<file path="src/rtl/splicer_frame_arbiter.sv">
// Frame-granular round-robin arbiter feeding the splicer AXI4-Stream input.
// Regenerates tuser/tlast from its own counters and zero-pads frames cut short by an early SOF.
module splicer_frame_arbiter #(
    parameter int DATA_WIDTH   = 48,
    parameter int FRAME_WIDTH  = 64,
    parameter int FRAME_HEIGHT = 48
) (
    input  logic                  aclk,
    input  logic                  aresetn,

    input  logic [DATA_WIDTH-1:0] s0_axis_tdata,
    input  logic                  s0_axis_tvalid,
    output logic                  s0_axis_tready,
    input  logic                  s0_axis_tuser,
    input  logic                  s0_axis_tlast,

    input  logic [DATA_WIDTH-1:0] s1_axis_tdata,
    input  logic                  s1_axis_tvalid,
    output logic                  s1_axis_tready,
    input  logic                  s1_axis_tuser,
    input  logic                  s1_axis_tlast,

    output logic [DATA_WIDTH-1:0] m_axis_tdata,
    output logic                  m_axis_tvalid,
    input  logic                  m_axis_tready,
    output logic                  m_axis_tuser,
    output logic                  m_axis_tlast,

    output logic                  m_src,
    output logic                  frame_done,
    output logic                  frame_err
);

    localparam int BEATS_PER_LINE = FRAME_WIDTH / 2;
    localparam int CW = (BEATS_PER_LINE > 1) ? $clog2(BEATS_PER_LINE) : 1;
    localparam int RW = (FRAME_HEIGHT > 1) ? $clog2(FRAME_HEIGHT) : 1;
    localparam logic [CW-1:0] COL_LAST = CW'(BEATS_PER_LINE - 1);
    localparam logic [RW-1:0] ROW_LAST = RW'(FRAME_HEIGHT - 1);

    localparam logic [1:0] ST_IDLE  = 2'd0;
    localparam logic [1:0] ST_GRANT = 2'd1;
    localparam logic [1:0] ST_FLUSH = 2'd2;

    logic [1:0]    state_q, state_d;
    logic [CW-1:0] col_q, col_d;
    logic [RW-1:0] row_q, row_d;
    logic          sel_q, sel_d;
    logic          last_grant_q, last_grant_d;
    logic          m_src_q, m_src_d;
    logic          frame_done_q, frame_done_d;
    logic          frame_err_q, frame_err_d;

    logic [DATA_WIDTH-1:0] sel_tdata;
    logic                  sel_tvalid;
    logic                  sel_tuser;
    logic                  sel_tlast;
    logic                  sel_tready;
    logic                  col_last;
    logic                  row_last;
    logic                  at_sof;
    logic                  advance;
    logic                  req0;
    logic                  req1;
    logic                  grant;

    assign sel_tdata  = sel_q ? s1_axis_tdata  : s0_axis_tdata;
    assign sel_tvalid = sel_q ? s1_axis_tvalid : s0_axis_tvalid;
    assign sel_tuser  = sel_q ? s1_axis_tuser  : s0_axis_tuser;
    assign sel_tlast  = sel_q ? s1_axis_tlast  : s0_axis_tlast;

    assign col_last = (col_q == COL_LAST);
    assign row_last = (row_q == ROW_LAST);
    assign at_sof   = (col_q == '0) && (row_q == '0);

    // AXI4-Stream: a beat transfers on a cycle where tvalid && tready; once tvalid
    // is raised it stays high with stable tdata until that transfer happens.
    always_comb begin
        state_d        = state_q;
        col_d          = col_q;
        row_d          = row_q;
        sel_d          = sel_q;
        last_grant_d   = last_grant_q;
        m_src_d        = m_src_q;
        frame_done_d   = 1'b0;
        frame_err_d    = 1'b0;
        advance        = 1'b0;
        sel_tready     = 1'b0;
        req0           = 1'b0;
        req1           = 1'b0;
        grant          = 1'b0;
        s0_axis_tready = 1'b0;
        s1_axis_tready = 1'b0;
        m_axis_tdata   = '0;
        m_axis_tvalid  = 1'b0;
        m_axis_tuser   = 1'b0;
        m_axis_tlast   = 1'b0;

        case (state_q)
            ST_IDLE: begin
                req0 = s0_axis_tvalid && s0_axis_tuser;
                req1 = s1_axis_tvalid && s1_axis_tuser;
                // Stray mid-frame beats are swallowed; SOF beats are held for the grant.
                s0_axis_tready = !s0_axis_tuser;
                s1_axis_tready = !s1_axis_tuser;
                if (req0 || req1) begin
                    grant   = (req0 && req1) ? !last_grant_q : req1;
                    sel_d   = grant;
                    m_src_d = grant;
                    state_d = ST_GRANT;
                end
            end
            ST_GRANT: begin
                if (sel_tvalid && sel_tuser && !at_sof) begin
                    frame_err_d = 1'b1;
                    state_d     = ST_FLUSH;
                end else begin
                    m_axis_tdata  = sel_tdata;
                    m_axis_tvalid = sel_tvalid;
                    m_axis_tuser  = at_sof;
                    m_axis_tlast  = col_last;
                    sel_tready    = m_axis_tready;
                    if (sel_tvalid && m_axis_tready) begin
                        advance = 1'b1;
                        if (sel_tlast != col_last) begin
                            frame_err_d = 1'b1;
                        end
                        if (col_last && row_last) begin
                            frame_done_d = 1'b1;
                            last_grant_d = sel_q;
                            state_d      = ST_IDLE;
                        end
                    end
                end
                s0_axis_tready = !sel_q && sel_tready;
                s1_axis_tready = sel_q && sel_tready;
            end
            ST_FLUSH: begin
                m_axis_tvalid = 1'b1;
                m_axis_tlast  = col_last;
                if (m_axis_tready) begin
                    advance = 1'b1;
                    if (col_last && row_last) begin
                        frame_done_d = 1'b1;
                        last_grant_d = sel_q;
                        state_d      = ST_IDLE;
                    end
                end
            end
            default: begin
                state_d = ST_IDLE;
            end
        endcase

        if (advance) begin
            if (col_last) begin
                col_d = '0;
                row_d = row_last ? '0 : row_q + RW'(1);
            end else begin
                col_d = col_q + CW'(1);
            end
        end

        // Nothing may be accepted or offered while reset is held.
        if (!aresetn) begin
            s0_axis_tready = 1'b0;
            s1_axis_tready = 1'b0;
            m_axis_tvalid  = 1'b0;
        end
    end

    always_ff @(posedge aclk) begin
        if (!aresetn) begin
            state_q      <= ST_IDLE;
            col_q        <= '0;
            row_q        <= '0;
            sel_q        <= 1'b0;
            last_grant_q <= 1'b1;
            m_src_q      <= 1'b0;
            frame_done_q <= 1'b0;
            frame_err_q  <= 1'b0;
        end else begin
            state_q      <= state_d;
            col_q        <= col_d;
            row_q        <= row_d;
            sel_q        <= sel_d;
            last_grant_q <= last_grant_d;
            m_src_q      <= m_src_d;
            frame_done_q <= frame_done_d;
            frame_err_q  <= frame_err_d;
        end
    end

    assign m_src      = m_src_q;
    assign frame_done = frame_done_q;
    assign frame_err  = frame_err_q;

endmodule

</file>
<file path="config.mk">
export PLATFORM = asap7
export DESIGN_NAME = splicer_frame_arbiter
export DESIGN_NICKNAME = d
export VERILOG_FILES = /design/src/rtl/splicer_frame_arbiter.sv
export SDC_FILE = /design/constraint.sdc
export NUM_CORES = 1
export LEC_CHECK = 0
export BUFFER_PORTS_ARGS = -buffer_cell BUFx2_ASAP7_75t_R
export CORE_MARGIN = 1
export CORE_UTILIZATION = 41
export CORNER = WC
export DETAILED_ROUTE_END_ITERATION = 6
export PLACE_DENSITY = 0.8
export SLEW_MARGIN = 10
export SYNTH_ARGS = -nofsm -noshare
export SYNTH_HDL_FRONTEND = slang
export SYNTH_SLANG_ARGS = --single-unit
</file>
<file path="constraint.sdc">
# times in ps, capacitances in fF
create_clock -name aclk -period 441 [get_ports aclk]
set_input_delay 44.1 -clock aclk [delete_from_list [all_inputs] [get_ports aclk]]
set_output_delay 44.1 -clock aclk [all_outputs]
set_load 3 [all_outputs]
</file>
# --- Word-level counts from Yosys, hierarchy flattened ---
# Index checks and enable logic that the tools add are counted.
totals:
  input_bits: 105
  elab_cells: 89
  regBits: 17
  out_inout_bits: 56
op_classes:
  eq_ne: 10
  addsub: 2
  reduce_logical: 25
  n_mux: 45
op_table:
  columns: ["op", "count"]
  rows:
  - ["2-to-1 mux 48 bit", 3]
  - ["2-to-1 mux 1 bit", 27]
  - ["one-hot mux 1 bit (2 select lines)", 7]
  - ["logical AND 1 bit", 10]
  - ["2-to-1 mux 2 bit", 5]
  - ["inequality test 2 bit, second input constant", 4]
  - ["adder 6 x 1 -> 6 bit, second input constant", 1]
  - ["equality test 6 bit, second input constant", 1]
  - ["logical NOT 6 bit", 1]
  - ["2-to-1 mux 6 bit", 1]
  - ["one-hot mux 2 bit (3 select lines)", 1]
  - ["AND reduction 2 bit", 3]
  - ["adder 5 x 1 -> 5 bit, second input constant", 1]
  - ["equality test 5 bit, second input constant", 1]
  - ["logical NOT 1 bit", 5]
  - ["logical NOT 5 bit", 1]
  - ["2-to-1 mux 5 bit", 1]
  - ["AND reduction 4 bit", 1]
  - ["inequality test 3 bit, second input constant", 1]
  - ["AND reduction 3 bit", 1]
  - ["equality test 2 x 1 -> 1 bit, second input constant", 1]
  - ["equality test 2 bit, second input constant", 1]
  - ["logical NOT 2 bit", 1]
  - ["nonzero test 2 bit", 1]
  - ["other kinds (2)", 2]

# --- Logic depth before layout (Yosys ltp) ---
# Gate-level depths: netlist of run 1.
logic_depth:
  word_depth: 9
  depth_mapped: 7
  mapped_depth_nobuf: 5

# --- Worst setup path after synthesis of run 1 ---
# OpenSTA, ideal clock, no wires.
synth_timing:
  path_kind: "register to register"
  from: "reg row_q[0]"
  to: "reg row_q[4]"
  synth_period_minus_slack_ps: 435.1
  path_buffers: 1
  setup_time_ps: 28.3
  required_time_ps: 412.7
  slack_ps: 5.9
  t_arrival_ps: 406.8
  path_stages_with_launch: 7
  path_cell_list: "DFFHQNx1 -> AND4x1 -> AND5x2 -> OR3x1 -> BUFx2 -> AND5x1 -> OA21x2"
synth_via:
  elab_chain_len: 7
  elab_cells_between_ends: 10
  cone_classes: "add/sub (1); eq/ne (1); mux (3); reduce/logical (5)"
synth_lines:
  columns: ["element", "line", "source"]
  rows:
  - ["start, declared", "46", "logic [RW-1:0] row_q, row_d;"]
  - ["start signal, assigned", "184", "row_q <= row_d;"]
  - ["logical NOT 6 bit", "73", "assign at_sof = (col_q == '0) && (row_q == '0);"]
  - ["logical AND 1 bit", "73", null]
  - ["logical NOT 1 bit", "113", "if (sel_tvalid && sel_tuser && !at_sof) begin"]
  - ["logical AND 1 bit", "113", null]
  - ["2-to-1 mux 1 bit", "113", null]
  - ["one-hot mux 1 bit (2 select lines)", "98", "case (state_q)"]
  - ["AND reduction 2 bit (no source line)", null, null]
# Parallel ways exist; a longest one is shown, timed or not.
# A chain may end at the register's enable or synchronous reset.

# --- Worst setup path after layout of run 1 ---
layout_timing:
  from: "reg row_q[4]"
  to: "out s1_axis_tready"
layout_via:
  elab_chain_len: 9
layout_lines:
  columns: ["element", "line", "source"]
  rows:
  - ["logical NOT 6 bit", "73", null]
  - ["logical AND 1 bit", "73", null]
  - ["logical NOT 1 bit", "113", null]
  - ["logical AND 1 bit", "113", null]
  - ["2-to-1 mux 1 bit", "113", null]
  - ["2-to-1 mux 1 bit", "98", null]
  - ["logical AND 1 bit", "135", "s1_axis_tready = sel_q && sel_tready;"]
  - ["one-hot mux 1 bit (2 select lines)", "98", null]
  - ["2-to-1 mux 1 bit", "164", "if (!aresetn) begin"]
  - ["end, declared", "19", "output logic s1_axis_tready,"]
# Every way passes these cells. The select of a mux whose other input is x is not followed.

==> results of run 1 <==
-- metrics by stage --
stage | cell area [um^2] | hold slack (ps) | power, mW | std cells | util
floorplan | 32.1 | 97.8 | 0.0932 | 306 | -
CTS | 54.2 | 29.6 | 0.170 | 556 | 0.712
detailed placement | 46.0 | 109 | 0.120 | 531 | 0.605
global route | 54.6 | 28.9 | 0.177 | 560 | 0.718
global placement | 46.0 | 109 | 0.119 | 531 | 0.605
finish | 54.6 | 29.3 | 0.173 | 560 | 0.718
-- flip-flops by register name, summed over array words and instances, names as in the netlist --
register / cells
row_q: 6
col_q: 5
state_q: 2
frame_done: 1
frame_err: 1
last_grant_q: 1
m_src: 1
-- worst max-delay path by stage --
stage          startpoint              to  slack (ps)  cells past startpoint
4_1_cts          row_q[3]  s1_axis_tready         -41                      6
6_report         row_q[4]  s1_axis_tready         -41                      6
3_5_place_dp     col_q[3]        row_q[0]           4                      5
3_3_place_gp     col_q[3]        row_q[0]          11                      5
2_1_floorplan    row_q[0]        row_q[4]           6                      6
5_1_grt          row_q[2]  s1_axis_tready         -53                      6
-- synthesized netlist by cell type --
master	number	area, um^2
AND2x2	108	9.45
AO21x1	53	4.64
BUFx2	21	1.53
DFFHQNx1	17	4.96
INVx1	16	0.700
AND3x1	10	0.875
OA21x2	10	1.02
NAND2x1	8	0.700
NOR2x1	8	0.700
OA31x2	7	1.53
AND4x1	5	0.510
AND5x1	5	0.583
OR3x1	5	0.437
AO31x2	3	0.700
AOI21x1	3	0.350
BUFx3	3	0.262
NOR3x1	3	0.481
OA211x2	3	0.350
OR2x2	3	0.262
AO32x1	2	0.233
OR4x1	2	0.204
OR5x2	2	0.262
AND5x2	1	0.292
AO33x2	1	0.146
AOI211x1	1	0.175
AOI22x1	1	0.146
INVx2	1	0.0583
OAI22x1	1	0.146
OR4x2	1	0.117
OR5x1	1	0.117
XNOR2x2	1	0.160
-- power breakdown --
group	internal (mW)	switching (mW)	total, mW
registers	0.0365	0.000506	0.0371
logic	0.0652	0.0448	0.111
clock network	0.0129	0.0122	0.0251
total	0.115	0.0574	0.173
-- kinds of logic (layout without fill, tap and decap cells) --
| logic type | after synthesis | after routing | synth area share |
|---|---|---|---|
| AOI/OAI and AO/OA | 85 | 87 | 0.294 |
| and+or+nand+nor | 162 | 162 | 0.467 |
| buffers and inverters | 41 | 229 | 0.0795 |
| DFF | 17 | 17 | 0.154 |
| xor gates and xnor gates | 1 | 1 | 0.00500 |
-- per-layer routing --
metal / global-route usage / vias up
M1: - / 1428
M2: 0.239 / 1861
M3: 0.231 / 293
M4: 0.0435 / 74
M5: 0.0378 / 0
M6: 0 / 0
M7: 0 / -
-- repair_timing --
action                                  CTS  global route
endpoints found under the setup margin   56            58
gates resized for setup                 153             6
setup buffers                            15             4
cloned                                    7             0
pin swaps                                 8             7
-- layout make-up --
type / instances / area [um^2] / area share
timing repair buffer: 208 / 19.9 / 0.365
inverter: 17 / 0.758 / 0.0139
clock buffer: 4 / 0.423 / 0.00774
multi-input combinational: 250 / 26.7 / 0.489
sequential: 17 / 4.97 / 0.0910
tap: 64 / 1.87 / 0.0342
==> reports/qor.json, run 1 <==
{
  "remaining_drc_errors": {"value": 0},
  "most-common-layout-cells": {"value": "BUFx2 (137), AND2x2 (78), BUFx6f (63)"},
  "drv_slew": {"value": 0},
  "hold_path_class": {"value": "in2reg"},
  "clock_tree.buffer_depth": {"value": 2},
  "dp_slack": {"value": 3.50, "unit": "ps"},
  "critPathCaptureType": {"value": "output pin"},
  "routed_wirelength": {"value": 1160, "unit": "um"},
  "critical_path_peak_fanout": {"value": 5},
  "postSynthRegisterBits": {"value": 17},
  "hold_depth": {"value": 2},
  "layout.nets": {"value": 602},
  "grt_max_degree": {"value": 43},
  "leakage": {"value": 954, "unit": "nW"},
  "final.period_utilization": {"value": 1.09},
  "floorplan.io_pins": {"value": 161},
  "postSynthCellCount": {"value": 306},
  "syn_area": {"value": 32.1, "unit": "um^2"},
  "count_of_endpoints_failing_setup_in_the_final_report": {"value": 54},
  "route.antenna.remaining_nets": {"value": 0},
  "cts_root_buf": {"value": "BUFx2"},
  "antenna_cells": {"value": 0},
  "dr.first_iter.drc_count": {"value": 61},
  "dr_total_vias": {"value": 3656},
  "worstPathArrival": {"value": 438, "unit": "ps"},
  "path_buf_inv": {"value": 1},
  "cts-hold-fix-buffers": {"value": 0},
  "slew_headroom": {"value": 0.547},
  "maxCapViolCount": {"value": 0},
  "worstHoldEndpoint": {"value": "col_q[3]"},
  "layout_setup_ws": {"value": -41.0, "unit": "ps"},
  "power-per-cell-area": {"value": 3170, "unit": "nW/um^2"},
  "synth.net_count": {"value": 411},
  "portBuffers": {"value": 160},
  "period_minus_slack": {"value": 482, "unit": "ps"},
  "grt_pass1_vias": {"value": 3428},
  "num_rows": {"value": 32},
  "run_status": {"value": "finished, violations left"},
  "yosys_warnings": {"value": 1},
  "regToRegStartpoint": {"value": "col_q[2]"},
  "setup_tns_final": {"value": -1695, "unit": "ps"},
  "initial_utilization": {"value": 0.422},
  "chipWidth": {"value": 10.8, "unit": "um"},
  "htree_num_levels": {"value": 1},
  "m3_routed_wl": {"value": 550, "unit": "um"},
  "overflow": {"value": 0},
  "worstHoldStart": {"value": "aresetn"},
  "cts.reportedPaths.clkPinSlew": {"value": 56, "unit": "ps"},
  "setup.worst_path.start_class": {"value": "flip-flop"},
  "std_cell_core_area": {"value": 76.0, "unit": "um^2"},
  "synth_sequential_area_ratio": {"value": 0.154},
  "worst-endpoint-required": {"value": 397, "unit": "ps"},
  "die_height": {"value": 10.8, "unit": "um"},
  "cts_tree": {"value": "done"},
  "clock.fmax": {"value": 2070, "unit": "MHz"},
  "rr_endpoint": {"value": "last_grant_q"},
  "wl_m2": {"value": 385, "unit": "um"},
  "drive_above_1_share": {"value": 0.724},
  "grt_first_pass_wirelength": {"value": 1770, "unit": "um"},
  "dr_wl_m4": {"value": 162, "unit": "um"},
  "layout.cells.most_common": {"value": "BUFx2"},
  "worstSetupPathType": {"value": "reg2out"},
  "failed_checks": {"value": "negative setup slack"},
  "grt_setup_unrepaired": {"value": "true"},
  "worst_skew_pair.late_latency": {"value": 70, "unit": "ps"},
  "nFillCells": {"value": 327},
  "hold_viol_final": {"value": 0},
  "syn2layout_area_growth": {"value": 70.2, "unit": "%"},
  "drt-pass1-iter-count": {"value": 3},
  "fin_worst_skew": {"value": 9.89, "unit": "ps"},
  "number_of_buffers_added_by_the_clock_tree_synthesis_step": {"value": 3},
  "cp_slowest_cell": {"value": "DFFHQNx1"},
  "worst-slew-pin-transition": {"value": 145, "unit": "ps"},
  "top_layer": {"value": "M5"},
  "drt-vias-per-instance": {"value": 6.53},
  "route.detailed.wl_per_inst": {"value": 2.08, "unit": "um"},
  "max-vdd-ir-drop": {"value": 1.50, "unit": "mV"},
  "die_area": {"value": 118, "unit": "um^2"},
  "cts_sinks": {"value": 17},
  "groute.usage.overall": {"value": 0.114},
  "place_congestion": {"value": 0.540},
  "crit_chain": {"value": "AND4x1 -> AND5x2 -> OA21x2 -> AO32x1 -> AND2x2 -> BUFx6f"},
  "reg2reg_setup_slack": {"value": -12, "unit": "ps"},
  "slowest_stage_delay_on_critical_path": {"value": 88, "unit": "ps"},
  "cpLargestDelayFamily": {"value": "simple AND/OR/NAND/NOR gates"},
  "number_of_distinct_standard_cells_referenced_by_the_synthesized_netlist": {"value": 31},
  "post_synth.cell_area_avg": {"value": 0.105, "unit": "um^2"},
  "dpl.hpwl": {"value": 794, "unit": "um"},
  "rr_worst_depth": {"value": 6}
}
Note: power is estimated with default switching activity, not from simulation.
==> run 2: changes to the inputs <==
--- a/config.mk
+++ b/config.mk
@@ -10,6 +10,7 @@
 export CORE_UTILIZATION = 41
 export CORNER = WC
 export DETAILED_ROUTE_END_ITERATION = 6
+export MAX_ROUTING_LAYER = M5
 export PLACE_DENSITY = 0.8
 export SLEW_MARGIN = 10
 export SYNTH_ARGS = -nofsm -noshare
==> reports/qor.json, run 2 (synthesized netlist as in run 1, its figures left out) <==
{
  "run_status": {"value": "finished, violations left"},
  "failed_checks": {"value": "negative setup slack"},
  "antenna_cells": {"value": 0},
  "place_congestion": {"value": 0.569},
  "grt_util_m4": {"value": 0.0401},
  "worst_skew_pair.late_latency": {"value": 69, "unit": "ps"},
  "drv_slew": {"value": 0},
  "most-common-layout-cells": {"value": "BUFx2 (137), AND2x2 (87), BUFx6f (60)"},
  "chipWidth": {"value": 10.8, "unit": "um"},
  "leakage": {"value": 906, "unit": "nW"},
  "number_of_buffers_added_by_the_clock_tree_synthesis_step": {"value": 3},
  "route.antenna.remaining_nets": {"value": 0},
  "worst-slew-pin-transition": {"value": 141, "unit": "ps"},
  "period_minus_slack": {"value": 485, "unit": "ps"},
  "grt.busiest_layer": {"value": "M2"},
  "layout.core_utilization": {"value": 0.696},
  "hold_viol_final": {"value": 0},
  "worstSetupPathType": {"value": "reg2out"},
  "cts_root_buf": {"value": "BUFx2"},
  "crit_chain": {"value": "AND4x1 -> AND5x2 -> OA21x2 -> BUFx6f -> AND2x2 -> BUFx6f"},
  "route.detailed.wl_per_inst": {"value": 2.06, "unit": "um"},
  "max_flop_register": {"value": "row_q"},
  "htree_num_levels": {"value": 1},
  "cp_slowest_cell": {"value": "DFFHQNx1"},
  "drt-pass1-iter-count": {"value": 3},
  "dp_slack": {"value": 3.33, "unit": "ps"},
  "slowest_stage_delay_on_critical_path": {"value": 91, "unit": "ps"},
  "nFillCells": {"value": 355},
  "placement.cell_area": {"value": 46.0, "unit": "um^2"},
  "crit_path_frequent_cell": {"value": "BUFx6f"},
  "ff_latch_area": {"value": 4.97, "unit": "um^2"},
  "count_of_endpoints_failing_setup_in_the_final_report": {"value": 54},
  "worst-endpoint-required": {"value": 397, "unit": "ps"},
  "grt_max_degree": {"value": 44},
  "area_of_the_multi_input_gates": {"value": 26.0, "unit": "um^2"},
  "critPathCaptureType": {"value": "output pin"},
  "cts-hold-fix-buffers": {"value": 0},
  "layout.nets": {"value": 592},
  "std_cell_core_area": {"value": 76.0, "unit": "um^2"},
  "setup.worst_path.start_class": {"value": "flip-flop"},
  "fraction_of_m3_tracks_used_by_global_routing": {"value": 0.228},
  "largest_registers_in_the_final_layout": {"value": "row_q x6, col_q x5, state_q x2"},
  "layout.cells.most_common": {"value": "BUFx2"},
  "clock_tree.buffer_depth": {"value": 2},
  "max-vdd-ir-drop": {"value": 1.28, "unit": "mV"},
  "final.period_utilization": {"value": 1.10},
  "floorplan.io_pins": {"value": 161},
  "cts.reportedPaths.clkPinSlew": {"value": 52, "unit": "ps"},
  "maxCapViolCount": {"value": 0},
  "syn2layout_area_growth": {"value": 64.9, "unit": "%"},
  "initial_utilization": {"value": 0.422},
  "portBuffers": {"value": 160},
  "clock.fmax": {"value": 2060, "unit": "MHz"},
  "routed_wirelength": {"value": 1130, "unit": "um"},
  "worstPathArrival": {"value": 441, "unit": "ps"},
  "post_placement_cell_count": {"value": 531},
  "grt_util_m2": {"value": 0.235},
  "dr.first_iter.drc_count": {"value": 57},
  "remaining_drc_errors": {"value": 0},
  "power-per-cell-area": {"value": 3150, "unit": "nW/um^2"},
  "layout_setup_ws": {"value": -43.6, "unit": "ps"},
  "grt_pass1_vias": {"value": 3429},
  "fin_area": {"value": 52.9, "unit": "um^2"},
  "die_height": {"value": 10.8, "unit": "um"},
  "slew_headroom": {"value": 0.559},
  "critical_path_peak_fanout": {"value": 9},
  "flip_flop_count_of_the_largest_register_after_layout": {"value": 6},
  "drt-vias-per-instance": {"value": 6.60},
  "die_area": {"value": 118, "unit": "um^2"},
  "groute.usage.overall": {"value": 0.146},
  "grt_setup_unrepaired": {"value": "true"},
  "overflow": {"value": 0},
  "fin_cells": {"value": 550},
  "dpl.hpwl": {"value": 799, "unit": "um"},
  "cts_tree": {"value": "done"},
  "dr_total_vias": {"value": 3630},
  "fin_worst_skew": {"value": 9.09, "unit": "ps"},
  "cts_sinks": {"value": 17},
  "num_rows": {"value": 32},
  "hold_path_class": {"value": "in2reg"},
  "grt_first_pass_wirelength": {"value": 1750, "unit": "um"},
  "drive_above_1_share": {"value": 0.714}
}
## run 2: changes by cell type in the layout (fill, tap and decap cells not counted)
cell and delta:
AND3x2 -1, NOR3x1 +1, NOR3x2 -1, AND2x4 -9, AND2x2 +9, BUFx3 -7
BUFx6f -3, AND3x1 +1
## run 2: worst paths after layout
path,endpoint,from,cells after the start,slack (ps)
worst max-delay path,m_axis_tdata[21],row_q[1],6,-44
worst min-delay path,col_q[3],aresetn,2,33
worst max register to register,last_grant_q,col_q[3],6,-5
worst min register to register,last_grant_q,last_grant_q,2,110
## run 2: repair_timing
action / in CTS / in global routing
gates resized for setup: 133 / 4
pin swaps: 3 / 4
setup buffers: 8 / 2
cloned: 6 / 0
setup endpoints to repair: 54 / 53
## run 2: report_power, final
group	internal, mW	leakage [nW]	switching, mW
sequential	0.0365	44.5	0.000533
combinational	0.0617	854	0.0426
clock	0.0129	7.07	0.0115
## run 2: routing by layer
layer | vias up | routed length [um]
M5 | 0 | 77
M4 | 84 | 152
M2 | 1842 | 379
M7 | - | 0
M6 | 0 | 0
M3 | 295 | 522
M1 | 1409 | -
## run 2: worst max-delay path, delay by kind of cell (launching register included)
family,cells,cell delay [ps]
AO/OA/AOI/OAI,1,59
buffers and inverters,2,67
flip-flops,1,91
AND/OR/NAND/NOR,3,154
## run 2: area by class of cell
cell class / instances / area share
Multi-Input combinational cell: 250 / 0.492
Timing Repair Buffer: 198 / 0.357
Sequential cell: 17 / 0.0940
Tap cell: 64 / 0.0353
Inverter: 17 / 0.0143
Clock buffer: 4 / 0.00799
## run 2: through the flow
stage	setup TNS, ps	power, mW	hold WS [ps]
6_report	-1897	0.167	32.8
3_5_place_dp	0	0.120	110
3_3_place_gp	0	0.119	107
2_1_floorplan	0	0.0932	97.8
4_1_cts	-1653	0.165	33.9
5_1_grt	-2533	0.171	32.1
==> run 3: changes to the inputs <==
--- a/config.mk
+++ b/config.mk
@@ -9,6 +9,7 @@
 export CORE_MARGIN = 1
 export CORE_UTILIZATION = 41
 export CORNER = WC
+export CTS_CLUSTER_DIAMETER = 5
 export DETAILED_ROUTE_END_ITERATION = 6
 export MAX_ROUTING_LAYER = M5
 export PLACE_DENSITY = 0.8
@@ -16,3 +17,4 @@
 export SYNTH_ARGS = -nofsm -noshare
 export SYNTH_HDL_FRONTEND = slang
 export SYNTH_SLANG_ARGS = --single-unit
+export TNS_END_PERCENT = 5
==> reports/qor.json, run 3 (synthesized netlist as in run 1, its figures left out) <==
{
  "worst-slew-pin-transition": {"value": 138, "unit": "ps"},
  "most-common-layout-cells": {"value": "BUFx2 (139), AND2x2 (90), BUFx6f (60)"},
  "portBuffers": {"value": 160},
  "hold-worst-slack": {"value": 31.4, "unit": "ps"},
  "crit_path_frequent_cell": {"value": "BUFx6f"},
  "grt_util_m2": {"value": 0.229},
  "groute.usage.overall": {"value": 0.140},
  "dp_slack": {"value": 3.33, "unit": "ps"},
  "dr_wl_m4": {"value": 150, "unit": "um"},
  "worst-endpoint-required": {"value": 397, "unit": "ps"},
  "largest_registers_in_the_final_layout": {"value": "row_q x6, col_q x5, state_q x2"},
  "critical_path_peak_fanout": {"value": 9},
  "crit_chain": {"value": "AND4x1 -> AND5x2 -> OA21x2 -> BUFx6f -> AND2x2 -> BUFx6f"},
  "cts_sinks": {"value": 17},
  "route.antenna.remaining_nets": {"value": 0},
  "layout_setup_ws": {"value": -45.7, "unit": "ps"},
  "dr.first_iter.drc_count": {"value": 70},
  "fraction_of_m3_tracks_used_by_global_routing": {"value": 0.215},
  "remaining_drc_errors": {"value": 0},
  "setup.worst_path.start_class": {"value": "flip-flop"},
  "drv_slew": {"value": 0},
  "leakage": {"value": 899, "unit": "nW"},
  "design_power_total": {"value": 0.166, "unit": "mW"},
  "slew_headroom": {"value": 0.570},
  "syn2layout_area_growth": {"value": 64.2, "unit": "%"},
  "worstSetupPathType": {"value": "reg2out"},
  "cpLargestDelayFamily": {"value": "simple AND/OR/NAND/NOR gates"},
  "slowest_stage_delay_on_critical_path": {"value": 91, "unit": "ps"},
  "initial_utilization": {"value": 0.422},
  "failed_checks": {"value": "negative setup slack"},
  "grt_max_degree": {"value": 44},
  "layout.cells.most_common": {"value": "BUFx2"},
  "m3_routed_wl": {"value": 522, "unit": "um"},
  "cts_tree": {"value": "done"},
  "layout.nets": {"value": 592},
  "antenna_cells": {"value": 0},
  "final.period_utilization": {"value": 1.10},
  "run_status": {"value": "finished, violations left"},
  "critPathCaptureType": {"value": "output pin"},
  "clock_tree.buffer_depth": {"value": 2},
  "hold_path_class": {"value": "in2reg"},
  "clock.fmax": {"value": 2050, "unit": "MHz"},
  "floorplan.io_pins": {"value": 161},
  "dr_total_vias": {"value": 3680},
  "flip_flop_count_of_the_largest_register_after_layout": {"value": 6},
  "chipWidth": {"value": 10.8, "unit": "um"},
  "cts.reportedPaths.clkPinSlew": {"value": 52, "unit": "ps"},
  "drt-vias-per-instance": {"value": 6.69},
  "wl_m2": {"value": 372, "unit": "um"},
  "grt.busiest_layer": {"value": "M2"},
  "cp_slowest_cell": {"value": "DFFHQNx1"},
  "clock_power_share": {"value": 0.147},
  "layout.core_utilization": {"value": 0.693},
  "overflow": {"value": 0},
  "htree_num_levels": {"value": 1},
  "grt_pass1_vias": {"value": 3319},
  "max_flop_register": {"value": "row_q"},
  "dpl.hpwl": {"value": 799, "unit": "um"},
  "num_rows": {"value": 32},
  "drt-pass1-iter-count": {"value": 4},
  "total_switching_power": {"value": 0.0543, "unit": "mW"},
  "post_placement_cell_count": {"value": 531},
  "drive_above_1_share": {"value": 0.714},
  "die_height": {"value": 10.8, "unit": "um"},
  "max-vdd-ir-drop": {"value": 1.28, "unit": "mV"},
  "power_switching_share": {"value": 0.327},
  "grt_util_m4": {"value": 0.0378},
  "cts_root_buf": {"value": "BUFx2"},
  "power.internal": {"value": 0.111, "unit": "mW"},
  "number_of_buffers_added_by_the_clock_tree_synthesis_step": {"value": 3},
  "period_minus_slack": {"value": 487, "unit": "ps"},
  "count_of_endpoints_failing_setup_in_the_final_report": {"value": 53},
  "maxCapViolCount": {"value": 0},
  "route.detailed.wl_per_inst": {"value": 2.04, "unit": "um"},
  "grt_setup_unrepaired": {"value": "true"},
  "die_area": {"value": 118, "unit": "um^2"},
  "worst_skew_pair.late_latency": {"value": 68, "unit": "ps"},
  "fin_cells": {"value": 550},
  "grt_first_pass_wirelength": {"value": 1690, "unit": "um"},
  "cts-hold-fix-buffers": {"value": 0},
  "place_congestion": {"value": 0.569},
  "fin_worst_skew": {"value": 8.86, "unit": "ps"},
  "hold_viol_final": {"value": 0},
  "routed_wirelength": {"value": 1120, "unit": "um"},
  "power-per-cell-area": {"value": 3150, "unit": "nW/um^2"},
  "combPwrFrac": {"value": 0.629},
  "power_frac_seq": {"value": 0.224},
  "path_buf_inv": {"value": 2},
  "worstPathArrival": {"value": 443, "unit": "ps"},
  "reg2reg_setup_slack": {"value": -22, "unit": "ps"},
  "std_cell_core_area": {"value": 76.0, "unit": "um^2"}
}
==> run 3: path summary, 6_finish.rpt <==
path	start	cells after the start	end
worst max-delay path	row_q[1]	6	m_axis_tdata[12]
worst min-delay path	aresetn	2	col_q[3]
worst max register to register	row_q[1]	8	state_q[1]
worst min register to register	last_grant_q	2	last_grant_q
==> run 3: worst reg2reg max path: stages (launching register included) <==
cell	delay, ps
DFFHQNx1	91
BUFx3	35
BUFx2	27
BUFx2	35
OR2x2	40
OR5x1	91
AND2x2	42
OA21x2	35
AO33x2	61
==> run 3: final cells by class <==
type | instances | area [um^2]
Tap cell | 64 | 1.87
Multi-Input combinational cell | 250 | 25.9
Timing Repair Buffer | 198 | 18.8
Inverter | 17 | 0.758
Sequential cell | 17 | 4.97
Clock buffer | 4 | 0.423
Fill cell | 363 | 23.3
==> run 3: what timing repair did <==
item	4_1_cts	5_1_grt
resized for setup	116	17
pin swaps	2	12
gates cloned	6	0
setup endpoints to repair	54	53
setup buffers	8	1
==> run 3: layer usage <==
| layer | share of wire | vias up |
|---|---|---|
| M6 | 0 | 0 |
| M7 | 0 | - |
| M1 | - | 1409 |
| M3 | 0.47 | 327 |
| M4 | 0.13 | 86 |
| M5 | 0.068 | 0 |
| M2 | 0.33 | 1858 |
==> run 3: stage by stage <==
stage / setup TNS, ps / cell area [um^2]
detailed placement: 0 / 46.0
floorplan: 0 / 32.1
finish: -1920 / 52.7
CTS: -1654 / 51.7
global placement: 0 / 46.0
global route: -2507 / 52.7
==> run 3: power by group through the flow <==
stage	logic [mW]	clock network [mW]	registers, mW
after detailed placement	0.0813	0	0.0387
after floorplan	0.0548	0	0.0384
final	0.104	0.0244	0.0371
after CTS	0.0998	0.0242	0.0371
after global routing	0.108	0.0253	0.0371
after global placement	0.0806	0	0.0387
